`config.mk`:
```
export PLATFORM = asap7
export DESIGN_NAME = u_32b_sub_seq
export DESIGN_NICKNAME = d
export VERILOG_FILES = /design/src/rtl/u_32b_sub_seq.sv
export SDC_FILE = /design/constraint.sdc
export NUM_CORES = 1
export LEC_CHECK = 0
export BUFFER_PORTS_ARGS = -buffer_cell BUFx2_ASAP7_75t_R
export CAP_MARGIN = 25
export CORE_MARGIN = 1.5
export CORE_UTILIZATION = 40
export CORNER = BC
export DETAILED_ROUTE_END_ITERATION = 16
export PLACE_DENSITY = 0.62
export RECOVER_POWER = 100
export SETUP_SLACK_MARGIN = 2.0
export SLEW_MARGIN = 30
export SYNTH_ARGS = -nofsm -noshare
export SYNTH_HDL_FRONTEND = slang
export SYNTH_SLANG_ARGS = --single-unit
```
`constraint.sdc`:
```
# times in ps, capacitances in fF
create_clock -name clk -period 360 [get_ports clk]
set_clock_uncertainty 10 [all_clocks]
set_input_delay 36 -clock clk [delete_from_list [all_inputs] [get_ports clk]]
set_output_delay 36 -clock clk [all_outputs]
set_load 5 [all_outputs]
```
`src/rtl/u_32b_sub_seq.sv`:
```
// ----------------------------------------------------------------------------
// u_32b_sub_seq : 32-bit subtractor, one 4-bit nibble per cycle, LSB first.
// Rev 1.0
// ----------------------------------------------------------------------------
`default_nettype none

module u_32b_sub_seq (
  input  logic        clk,
  input  logic        rst_n,
  input  logic        start,
  input  logic [31:0] a,
  input  logic [31:0] b,
  input  logic        bin,
  output logic [31:0] diff,
  output logic        bout,
  output logic        ovf,
  output logic        zero,
  output logic        busy,
  output logic        done
);

  typedef enum logic [1:0] {
    S_IDLE = 2'd0,
    S_RUN  = 2'd1,
    S_DONE = 2'd2
  } state_t;

  state_t      r_state;
  logic [31:0] r_a;
  logic [31:0] r_b;
  logic [2:0]  r_k;
  logic        r_brw;

  logic [3:0]  w_an;
  logic [3:0]  w_bn;
  logic [3:0]  w_dn;
  logic [4:0]  w_br;

  assign w_an    = r_a[{r_k, 2'b00} +: 4];
  assign w_bn    = r_b[{r_k, 2'b00} +: 4];
  assign w_br[0] = r_brw;

  // w_br[i] is the borrow into bit i of the current nibble
  for (genvar i = 0; i < 4; i++) begin : g_fs
    assign w_dn[i]   = w_an[i] ^ w_bn[i] ^ w_br[i];
    assign w_br[i+1] = (~w_an[i] & w_bn[i]) | (~(w_an[i] ^ w_bn[i]) & w_br[i]);
  end

  always_ff @(posedge clk or negedge rst_n) begin
    if (!rst_n) begin
      r_state <= S_IDLE;
      r_a     <= 32'd0;
      r_b     <= 32'd0;
      r_k     <= 3'd0;
      r_brw   <= 1'b0;
      diff    <= 32'd0;
      bout    <= 1'b0;
      ovf     <= 1'b0;
      zero    <= 1'b0;
      busy    <= 1'b0;
      done    <= 1'b0;
    end else begin
      case (r_state)
        S_RUN: begin
          diff[{r_k, 2'b00} +: 4] <= w_dn;
          r_brw <= w_br[4];
          r_k   <= r_k + 3'd1;
          if (r_k == 3'd7) begin
            // top nibble: borrow into bit 31 is w_br[3], out of bit 31 is w_br[4]
            bout    <= w_br[4];
            ovf     <= w_br[3] ^ w_br[4];
            zero    <= ({w_dn, diff[27:0]} == 32'd0);
            r_state <= S_DONE;
            busy    <= 1'b0;
            done    <= 1'b1;
          end
        end
        default: begin
          done <= 1'b0;
          if (start) begin
            r_a     <= a;
            r_b     <= b;
            r_brw   <= bin;
            r_k     <= 3'd0;
            diff    <= 32'd0;
            r_state <= S_RUN;
            busy    <= 1'b1;
          end else begin
            r_state <= S_IDLE;
            busy    <= 1'b0;
          end
        end
      endcase
    end
  end

endmodule

`default_nettype wire

```
==> metrics.md, run 1 <==
| Metric | Value |
|---|---|
| Share of synthesized registers carrying an async set or reset | 100% |
| Ys flop type | DFFASRHQNx1 |
| Clock power frac | 9.4% |
| Flop pwr share | 29.7% |
| Maximum clock insertion buffer count | 2 |
| Overflow after GRT | 0 |
| Final ANT Viol Nets | 0 |
| CTS tree | built |
| M3 GRT Util | 14.5% |
| Core area | 194 um2 |
| Final Hold Vio Count | 0 |
| Final wirelength | 1830 um |
| Vias in the first global route | 5770 |
| Peak supply drop | 14.9 mV |
| DIE AREA | 293 um2 |
| Most common cell after layout, fill and taps aside | BUFx2 |
| Critical Path RT | 387 ps |
| Post-synthesis sequential area ratio | 49.9% |
| Clock sink count | 105 |
| Sw Ratio | 43.2% |
| DR iter-0 viols | 163 |
| Clock-pin slew on the worst setup and hold paths | 21 ps |
| Row count | 51 |
| RD Place Congestion | 0.568 |
| Setup violators final | 0 |
| Fin Setup TNS | 0 ps |
| Die Wd | 17.1 um |
| Root Driver | BUFx4 |
| Worst hold path class | input pin to flip-flop |
| Max-slew headroom | 53.5% |
| Most frequent cells in the layout | BUFx2 (246), DFFASRHQNx1 (105), TIEHIx1 (105) |
| Yosys cell types | 31 |
| Synth warnings | 1 |
| Slew @ Worst Pin | 149 ps |
| Worst Setup Start Kind | flip-flop |
| Initial Util | 41.1% |
| WS Path Type | flip-flop to flip-flop |
| DRC | 0 |
| Largest net degree at the start of global routing | 44 |
| WL/cell | 1.87 um |
| Critical path arrival | 383 ps |
| NetSw | 0.00134 W |
| Design Area, Final | 104 um2 |
| Vias per Instance | 6.29 |
| M4 global-route usage | 1.99% |
| RSZ-0062 raised after global routing | true |
| Grt M2 use | 17.8% |
| R2R cell count | 14 |
| Combinational share of power | 60.8% |
| First-pass GRT wire length | 2920 um |
| Post-layout minimum cycle time | 356 ps |
| Num CTS Buffers | 9 |
| Router iterations before antenna repair | 4 |
| Fraction of layout cells with a size suffix above 1 | 40.7% |
| Status | finished clean |
| Total power | 0.00310 W |
| Leak pwr | 48.2 nW |
| Fmax | 2810 MHz |
| DP Area | 92.5 um2 |
| Syn Std Cell Area | 79.8 um2 |
| Crit-path max FO | 8 |
| Syn Inst Count | 535 |
| Max Slew Vio Count | 0 |
| Worst hold path cell count | 3 |
| Pwr dens | 29700 mW/mm2 |
| Worst setup margin | 3.79 ps |
| Area growth syn-to-layout | 31.0% |
| GRT Total Usage | 7.50% |
| IO buf count | 104 |
| Placed wire-length estimate | 1340 um |
| P_int | 0.00176 W |
| Final Cycle Share | 98.9% |
| Worst skew pair latency | 50 ps |
| # fillers | 1056 |
| Crit path capture type | flip-flop |
| Yosys reg bits | 105 |
| Syn_area_per_cell | 0.149 um2 |
| Vias | 6140 |
| IO Pins | 105 |
| # Max-Cap Violations | 0 |
| Pre-CTS setup slack | -2.11 ps |
| Fin util | 53.8% |
| Die height | 17.1 um |
| Antenna Cells | 0 |
| Grt peak-use layer | M2 |
| # nets final | 941 |
| H-tree Lvls | 3 |
-- cell type report --
class / count / area, um2 / share of cell area, %
flip-flops and latches: 105 / 39.8 / 38.1
multi-input cells: 331 / 32.6 / 31.2
clock buffers: 16 / 2.16 / 2.07
tie cells: 105 / 4.59 / 4.40
inverters: 50 / 2.27 / 2.18
well taps: 102 / 2.97 / 2.85
repair buffers: 267 / 20.1 / 19.2
-- power groups by stage --
stage	clock [W]	combinational [W]	sequential [W]
final	0.000292	0.00189	0.000923
after global routing	0.000307	0.00197	0.000937
after CTS	0.000294	0.00189	0.000925
after detailed placement	0	0.00184	0.000937
after global placement	0	0.00183	0.000938
after floorplan	0	0.00161	0.000886
-- state kept, by name, indices dropped and copies added (netlist names) --
name / flops
r_k: 3
zero: 1
ovf: 1
bout: 1
r_b: 32
r_a: 32
diff: 32
r_state: 1
done: 1
r_brw: 1
-- routing by layer --
metal	vias up	routed length (um)
M2	3391	745
M6	0	0
M3	335	883
M5	0	64
M4	61	135
M7	-	0
M1	2353	-
-- critical path: stages, from the launching register on --
cell,delay [ps]
DFFASRHQNx1,54
BUFx3,20
INVx3,6
BUFx6f,14
AO21x1,16
OA211x2,22
AO21x1,19
FAx1,21
FAx1,19
INVx1,15
FAx1,23
FAx1,42
AND4x1,26
AND4x1,21
AO21x1,14
-- timing repair --
action | CTS | global route
hold endpoints to repair | 73 | 0
cloned | 2 | 0
gates resized for setup | 3 | 2
hold buffers | 130 | 0
pin swaps | 6 | 5
setup buffers | 4 | 1
setup endpoints to repair | 1 | 9
-- metrics by stage --
step / instances / hold slack (ps)
5_1_grt: 976 / -0.155
6_report: 976 / 3.48
2_1_floorplan: 639 / 9.10
3_5_place_dp: 823 / 32.0
3_3_place_gp: 823 / 32.1
4_1_cts: 975 / 0.606
-- cells by family after synthesis --
family	after synthesis	synth area share (%)
adder cells (fa/ha/maj)	4	1.02
AO/OA/AOI/OAI	172	21.8
flip-flops	105	49.9
AND/OR/NAND/NOR	154	17.6
other	1	0.0548
buffers and inverters	98	9.34
XOR/XNOR	1	0.201
-- final timing paths --
| check | startpoint | endpoint | slack [ps] |
|---|---|---|---|
| min in group asynchronous | rst_n | diff[17] | 4 |
| worst min-delay path | bin | r_brw | 3 |
| worst min register to register | diff[12] | diff[12] | 32 |
| max in group asynchronous | rst_n | r_b[4] | 225 |
| worst max-delay path | r_k[1] | zero | 4 |
| worst max register to register | r_k[1] | zero | 4 |
-- cells in the mapped netlist, types with 9 or more instances --
master       count  area share (%)
AND2x2          20             2.2
AND5x1           9             1.3
AO21x1          86             9.4
BUFx2           18             1.6
BUFx3           19             2.1
DFFASRHQNx1    105              50
INVx1           45             2.5
NAND2x1          9            0.99
NOR2x1          71             7.8
OA211x2         15             2.2
OA21x2          26             3.3
OAI21x1         30             4.4
OR3x1           29             3.2
Note: power is estimated with default switching activity, not from simulation.
==> run 2: changes to the inputs <==
--- a/config.mk
+++ b/config.mk
@@ -7,11 +7,12 @@
 export LEC_CHECK = 0
 export BUFFER_PORTS_ARGS = -buffer_cell BUFx2_ASAP7_75t_R
 export CAP_MARGIN = 25
+export CORE_ASPECT_RATIO = 1.2
 export CORE_MARGIN = 1.5
-export CORE_UTILIZATION = 40
+export CORE_UTILIZATION = 52
 export CORNER = BC
 export DETAILED_ROUTE_END_ITERATION = 16
-export PLACE_DENSITY = 0.62
+export PLACE_DENSITY = 0.77
 export RECOVER_POWER = 100
 export SETUP_SLACK_MARGIN = 2.0
 export SLEW_MARGIN = 30
==> run 2 against run 1 <==
Against the previous run: global-route usage increased by 1.7 points; sequential power about the same; combinational power about the same.
==> metrics.md, run 2 (synthesis results as in run 1) <==
| Metric | Value |
|---|---|
| First-pass GRT wire length | 2900 um (-0.58%) |
| Initial Util | 53.4% (+12 points) |
| Leak pwr | 47.8 nW (-0.78%) |
| IO buf count | 104 (unchanged) |
| Pre-CTS setup slack | 0.539 ps (+2.65 ps) |
| Largest regs | diff x32, r_a x32, r_b x32 |
| Final Hold Vio Count | 0 (unchanged) |
| Multi-input gate area | 32.5 um2 (-0.18%) |
| Largest net degree at the start of global routing | 69 (+57%) |
| H-tree Lvls | 3 (unchanged) |
| Final ANT Viol Nets | 0 (unchanged) |
| Clock sink count | 105 (unchanged) |
| Router iterations before antenna repair | 4 (unchanged) |
| Hold Slack | 5.88 ps (+2.40 ps) |
| CP most frequent cell | FAx1 |
| Max-slew headroom | 26.6% (-27 points) |
| Most common cell after layout, fill and taps aside | BUFx2 |
| RSZ-0062 raised after global routing | true |
| Fmax | 2790 MHz (-0.56%) |
| Core area | 149 um2 (-23%) |
| Root Driver | BUFx4 |
| Die height | 16.6 um (-3.2%) |
| Worst setup margin | 1.80 ps (-1.99 ps) |
| Fraction of layout cells with a size suffix above 1 | 40.3% (-0.43 points) |
| Most frequent cells in the layout | BUFx2 (240), DFFASRHQNx1 (105), TIEHIx1 (105) |
| RD Place Congestion | 0.548 (-3.5%) |
| Vias per Instance | 6.45 (+2.5%) |
| DR iter-0 viols | 206 (+26%) |
| M4 wire length | 163 um (+21%) |
| Final Cycle Share | 99.5% (+0.55 points) |
| Worst skew pair latency | 50 ps (about the same) |
| Vias in the first global route | 5929 (+2.8%) |
| Slew @ Worst Pin | 235 ps (+86.2 ps) |
| DIE AREA | 237 um2 (-19%) |
| Max Slew Vio Count | 0 (unchanged) |
| Post-layout minimum cycle time | 358 ps (+1.99 ps) |
| Crit-path max FO | 8 (unchanged) |
| Peak supply drop | 26.4 mV (+77%) |
| Status | finished clean |
| DRC | 0 (unchanged) |
| Final wirelength | 1800 um (-1.6%) |
| Maximum clock insertion buffer count | 2 (unchanged) |
| Vias | 6249 (+1.8%) |
| CTS tree | built |
| Fin Setup TNS | 0 ps (unchanged) |
| Antenna Cells | 0 (unchanged) |
| Crit path capture type | flip-flop |
| Area growth syn-to-layout | 30.3% |
| Worst hold path class | input pin to async pin |
| M2 WL | 605 um (-19%) |
| Placed wire-length estimate | 1280 um (-4.4%) |
| Critical Path RT | 387 ps (about the same) |
| WS Path Type | flip-flop to flip-flop |
| GRT Total Usage | 9.17% (+1.7 points) |
| Num CTS Buffers | 9 (unchanged) |
| # Max-Cap Violations | 0 (unchanged) |
| Seq. cell area | 39.8 um2 (unchanged) |
| Overflow after GRT | 0 (unchanged) |
| Critical path arrival | 385 ps (+2 ps) |
| CP cell instances | BUFx6f, BUFx6f, OR3x1, OA211x2, AO21x1, FAx1, FAx1, INVx1, FAx1, FAx1, AND4x1, AND4x1, AO21x1 |
| Max incr delay on CP | 52 ps (-2 ps) |
| Design Area, Final | 104 um2 (-0.56%) |
| Pwr dens | 29900 mW/mm2 (+0.69%) |
| M3 routed WL | 970 um (+9.9%) |
| DP Area | 91.9 um2 (-0.66%) |
| Clock-pin slew on the worst setup and hold paths | 22 ps (about the same) |
| IO Pins | 105 (unchanged) |
| # nets final | 938 (-0.32%) |
| Worst Setup Start Kind | flip-flop |
| Setup violators final | 0 (unchanged) |
| Die Wd | 14.3 um (-16%) |
| WL/cell | 1.86 um (-0.93%) |
| CP max-delay cell | DFFASRHQNx1 |
| # fillers | 728 (-31%) |
| Row count | 49 (-3.9%) |
[run 2: cell count changes in the layout (fill, tap and decap cells not counted), sizes merged]
cell  before  now
BUF      283  278
INV       50   52
[run 2: cell type report]
class / count / area share [%]
clock inverter: 2 / 0.168
multi-input combinational: 331 / 31.3
sequential: 105 / 38.3
tie: 105 / 4.42
inverter: 50 / 2.16
timing repair buffer: 264 / 19.0
clock buffer: 14 / 1.89
tap: 98 / 2.75
[run 2: per-stage QoR]
stage          total power (W)  util (%)  cells
4_1_cts                0.00307      69.4    964
2_1_floorplan          0.00249         -    639
3_5_place_dp           0.00273      61.5    816
5_1_grt                0.00321      69.6    969
6_report               0.00311      69.6    969
3_3_place_gp           0.00271      61.5    816
[run 2: path summary, 6_finish.rpt]
| kind | cells after the start | start | slack [ps] | endpoint |
|---|---|---|---|---|
| setup / recovery | 13 | r_k[1] | 2 | zero |
| hold / removal | 2 | rst_n | 6 | r_a[30] |
| setup reg to reg | 13 | r_k[1] | 2 | zero |
| hold reg to reg | 1 | diff[12] | 33 | diff[12] |
| max in group asynchronous | 3 | rst_n | 193 | diff[29] |
| min in group clk | 4 | b[19] | 9 | r_b[19] |
[run 2: routing by layer]
metal,vias to the layer above,global-route usage [%],share of wire (%)
M5,2,2.46,3.3
M1,2347,-,-
M6,0,0,0
M2,3424,19.6,34
M4,54,2.47,9.1
M7,-,0,0
M3,422,19.9,54
[run 2: what timing repair did]
action | CTS | global route
gates resized for setup | 0 | 1
endpoints found under the setup margin | 1 | 9
gates cloned | 0 | 0
pin swaps | 2 | 5
endpoints found under the hold margin | 71 | 1
hold buffers | 130 | 1
setup buffers | 2 | 4
[run 2: report_power, final]
group	switching (W)	internal, W	total, W	leakage (nW)
Sequential	0.000192	0.000730	0.000922	12.0
Clock	0.000145	0.000144	0.000289	1.80
Combinational	0.00101	0.000889	0.00190	34.0
Total	0.00134	0.00176	0.00311	47.8
[run 2: critical path, delay by kind of cell (launching register included)]
family                     cells  cell delay [ps]
AOI/OAI and AO/OA              3               60
adders and majority gates      4              106
buffers and inverters          3               49
DFF                            1               52
and+or+nand+nor                3               66
==> run 3: changes to the inputs <==
--- a/config.mk
+++ b/config.mk
@@ -7,7 +7,7 @@
 export LEC_CHECK = 0
 export BUFFER_PORTS_ARGS = -buffer_cell BUFx2_ASAP7_75t_R
 export CAP_MARGIN = 25
-export CORE_ASPECT_RATIO = 1.2
+export CORE_ASPECT_RATIO = 0.75
 export CORE_MARGIN = 1.5
 export CORE_UTILIZATION = 52
 export CORNER = BC
==> run 3 against run 2 <==
Against the previous run: setup slack lost 1.6 ps; fmax shrank 0.44%; die area grew 0.20%; flip-flop and latch count is the same; sequential power is essentially flat; non-clock buffer count grew 5; sequential share of layout area grew 0.19 points; register-to-register slack lost 2 ps; count of clock-buffer cells in the layout shrank 1; largest cell class unchanged; final cell count shrank 1.7%.
==> metrics.md, run 3 (synthesis results as in run 1) <==
| Metric | Value |
|---|---|
| Critical Path RT | 387 ps (about the same) |
| M4 wire length | 224 um (+37%) |
| Initial Util | 53.1% (-0.29 points) |
| Vias per Instance | 6.66 (+3.3%) |
| Max Slew Vio Count | 0 (unchanged) |
| R2R cell count | 14 (+1) |
| IO Pins | 105 (unchanged) |
| Final ANT Viol Nets | 0 (unchanged) |
| H-tree Lvls | 3 (unchanged) |
| CP most frequent cell | FAx1 |
| Fin Setup TNS | 0 ps (unchanged) |
| Largest net degree at the start of global routing | 74 (+7.2%) |
| DR iter-0 viols | 165 (-20%) |
| Setup violators final | 0 (unchanged) |
| Final Hold Vio Count | 0 (unchanged) |
| Crit-path max FO | 5 (-3) |
| FF-to-FF Start | r_k[1] |
| CP max-delay cell | DFFASRHQNx1 |
| WL/cell | 1.92 um (+3.1%) |
| Num CTS Buffers | 9 (unchanged) |
| Vias in the first global route | 5829 (-1.7%) |
| GRT Total Usage | 9.29% (+0.12 points) |
| Largest regs | diff x32, r_a x32, r_b x32 |
| M2 WL | 652 um (+7.8%) |
| # fillers | 723 (-0.69%) |
| Die height | 13.7 um (-17%) |
| Critical path arrival | 386 ps (+2 ps) |
| Clock-pin slew on the worst setup and hold paths | 21 ps (about the same) |
| Fmax | 2780 MHz (-0.44%) |
| Leak pwr | 47.8 nW (about the same) |
| Seq. cell area | 39.8 um2 (unchanged) |
| Most common cell after layout, fill and taps aside | BUFx2 |
| WS Path Type | flip-flop to flip-flop |
| Core area | 150 um2 (+0.54%) |
| Vias | 6346 (+1.6%) |
| Peak supply drop | 14.1 mV (-47%) |
| Worst Setup Start Kind | flip-flop |
| Fraction of layout cells with a size suffix above 1 | 40.8% (+0.50 points) |
| Most frequent cells in the layout | BUFx2 (246), DFFASRHQNx1 (105), TIEHIx1 (105) |
| Area growth syn-to-layout | 29.6% |
| M3 routed WL | 895 um (-7.7%) |
| Worst skew pair latency | 50 ps (about the same) |
| Clock sink count | 105 (unchanged) |
| Max incr delay on CP | 52 ps (about the same) |
| R2R Setup Slk | 0.2 ps (-2 ps) |
| DIE AREA | 237 um2 (+0.20%) |
| # nets final | 943 (+0.53%) |
| First-pass GRT wire length | 2920 um (+0.69%) |
| Pwr dens | 29700 mW/mm2 (-0.57%) |
| Multi-input gate area | 32.6 um2 (+0.18%) |
| Final wirelength | 1830 um (+1.4%) |
| CTS tree | built |
| Worst hold path class | input pin to async pin |
| Slew @ Worst Pin | 272 ps (+37.5 ps) |
| Maximum clock insertion buffer count | 2 (unchanged) |
| RSZ-0062 raised after global routing | true |
| Row count | 39 (-20%) |
| Die Wd | 17.3 um (+21%) |
| RD Place Congestion | 0.571 (+4.3%) |
| Overflow after GRT | 0 (unchanged) |
| Design Area, Final | 103 um2 (-0.51%) |
| # Max-Cap Violations | 0 (unchanged) |
| DP Area | 91.4 um2 (-0.51%) |
| Placed wire-length estimate | 1290 um (+0.52%) |
| Max-slew headroom | 14.9% (-12 points) |
| Final Cycle Share | 99.9% (+0.44 points) |
| Antenna Cells | 0 (unchanged) |
| Reg-to-reg endpoint | zero |
| Router iterations before antenna repair | 4 (unchanged) |
| Post-layout minimum cycle time | 360 ps (+1.57 ps) |
| CP cell instances | BUFx3, BUFx6f, AND2x4, AO21x1, OA211x2, AO21x1, FAx1, FAx1, INVx1, FAx1, FAx1, AND4x1, AND4x1, AO21x1 |
| DRC | 0 (unchanged) |
| Crit path capture type | flip-flop |
| Root Driver | BUFx4 |
| Status | finished clean |
| IO buf count | 104 (unchanged) |
[run 3: cell count changes in the layout (fill, tap and decap cells not counted), moves of 2 or more]
cell,delta
BUFx8,-2
BUFx12,-2
INVx1,-2
INVx3,+2
BUFx6f,+3
BUFx2,+6
[run 3: routing by layer]
layer	global-route usage [%]	part of all wire [%]
M2	21.9	36
M3	18.1	49
M4	3.37	12
M5	2.19	2.8
M6	0	0
M7	0	0
[run 3: what timing repair did]
| action | CTS | global route |
|---|---|---|
| pin swaps | 6 | 6 |
| resized for setup | 8 | 2 |
| hold buffers | 131 | 0 |
| endpoints found under the hold margin | 98 | 0 |
| endpoints found under the setup margin | 1 | 9 |
| setup buffers | 7 | 1 |
| gates cloned | 1 | 0 |
[run 3: report_power, final]
group	total, W	switching, W	internal [W]
Clock	0.000232	0.000139	0.0000925
Sequential	0.000923	0.000193	0.000730
Combinational	0.00192	0.00103	0.000894
[run 3: through the flow]
stage               setup WS [ps]  total power (W)  hold WS, ps  std cells  utilization, %
global route                -6.00          0.00317         1.08        953            68.9
global placement             7.62          0.00274         31.3        798            60.9
detailed placement           1.04          0.00276         31.2        798            60.9
floorplan                   -11.1          0.00249         9.10        639               -
CTS                        -0.217          0.00305         1.99        952            68.9
finish                      0.223          0.00307         1.24        953            68.9
[run 3: worst max path at each step]
| stage | startpoint | slack, ps | cells after the start | to |
|---|---|---|---|---|
| 2_1_floorplan | r_k[1] | -11 | 15 | zero |
| 3_3_place_gp | r_k[1] | 8 | 13 | zero |
| 3_5_place_dp | r_k[1] | 1 | 13 | zero |
| 4_1_cts | r_k[1] | -0.2 | 14 | zero |
| 5_1_grt | r_k[1] | -6 | 14 | zero |
| 6_report | r_k[1] | 0.2 | 14 | zero |
[run 3: critical path, delay by kind of cell, from the launching register on]
family | cells | cell delay (ps)
fa+ha+maj | 4 | 106
compound gates | 4 | 70
simple gates | 3 | 59
flops | 1 | 52
buf+inv | 3 | 49
[run 3: cell type report]
class                      instances  share of cell area, %
sequential                       105                   38.5
multi-input combinational        331                   31.5
timing repair buffer             269                   19.6
tie                              105                   4.44
inverter                          50                   2.21
tap                               78                   2.20
clock buffer                      13                   1.33
clock inverter                     2                  0.155
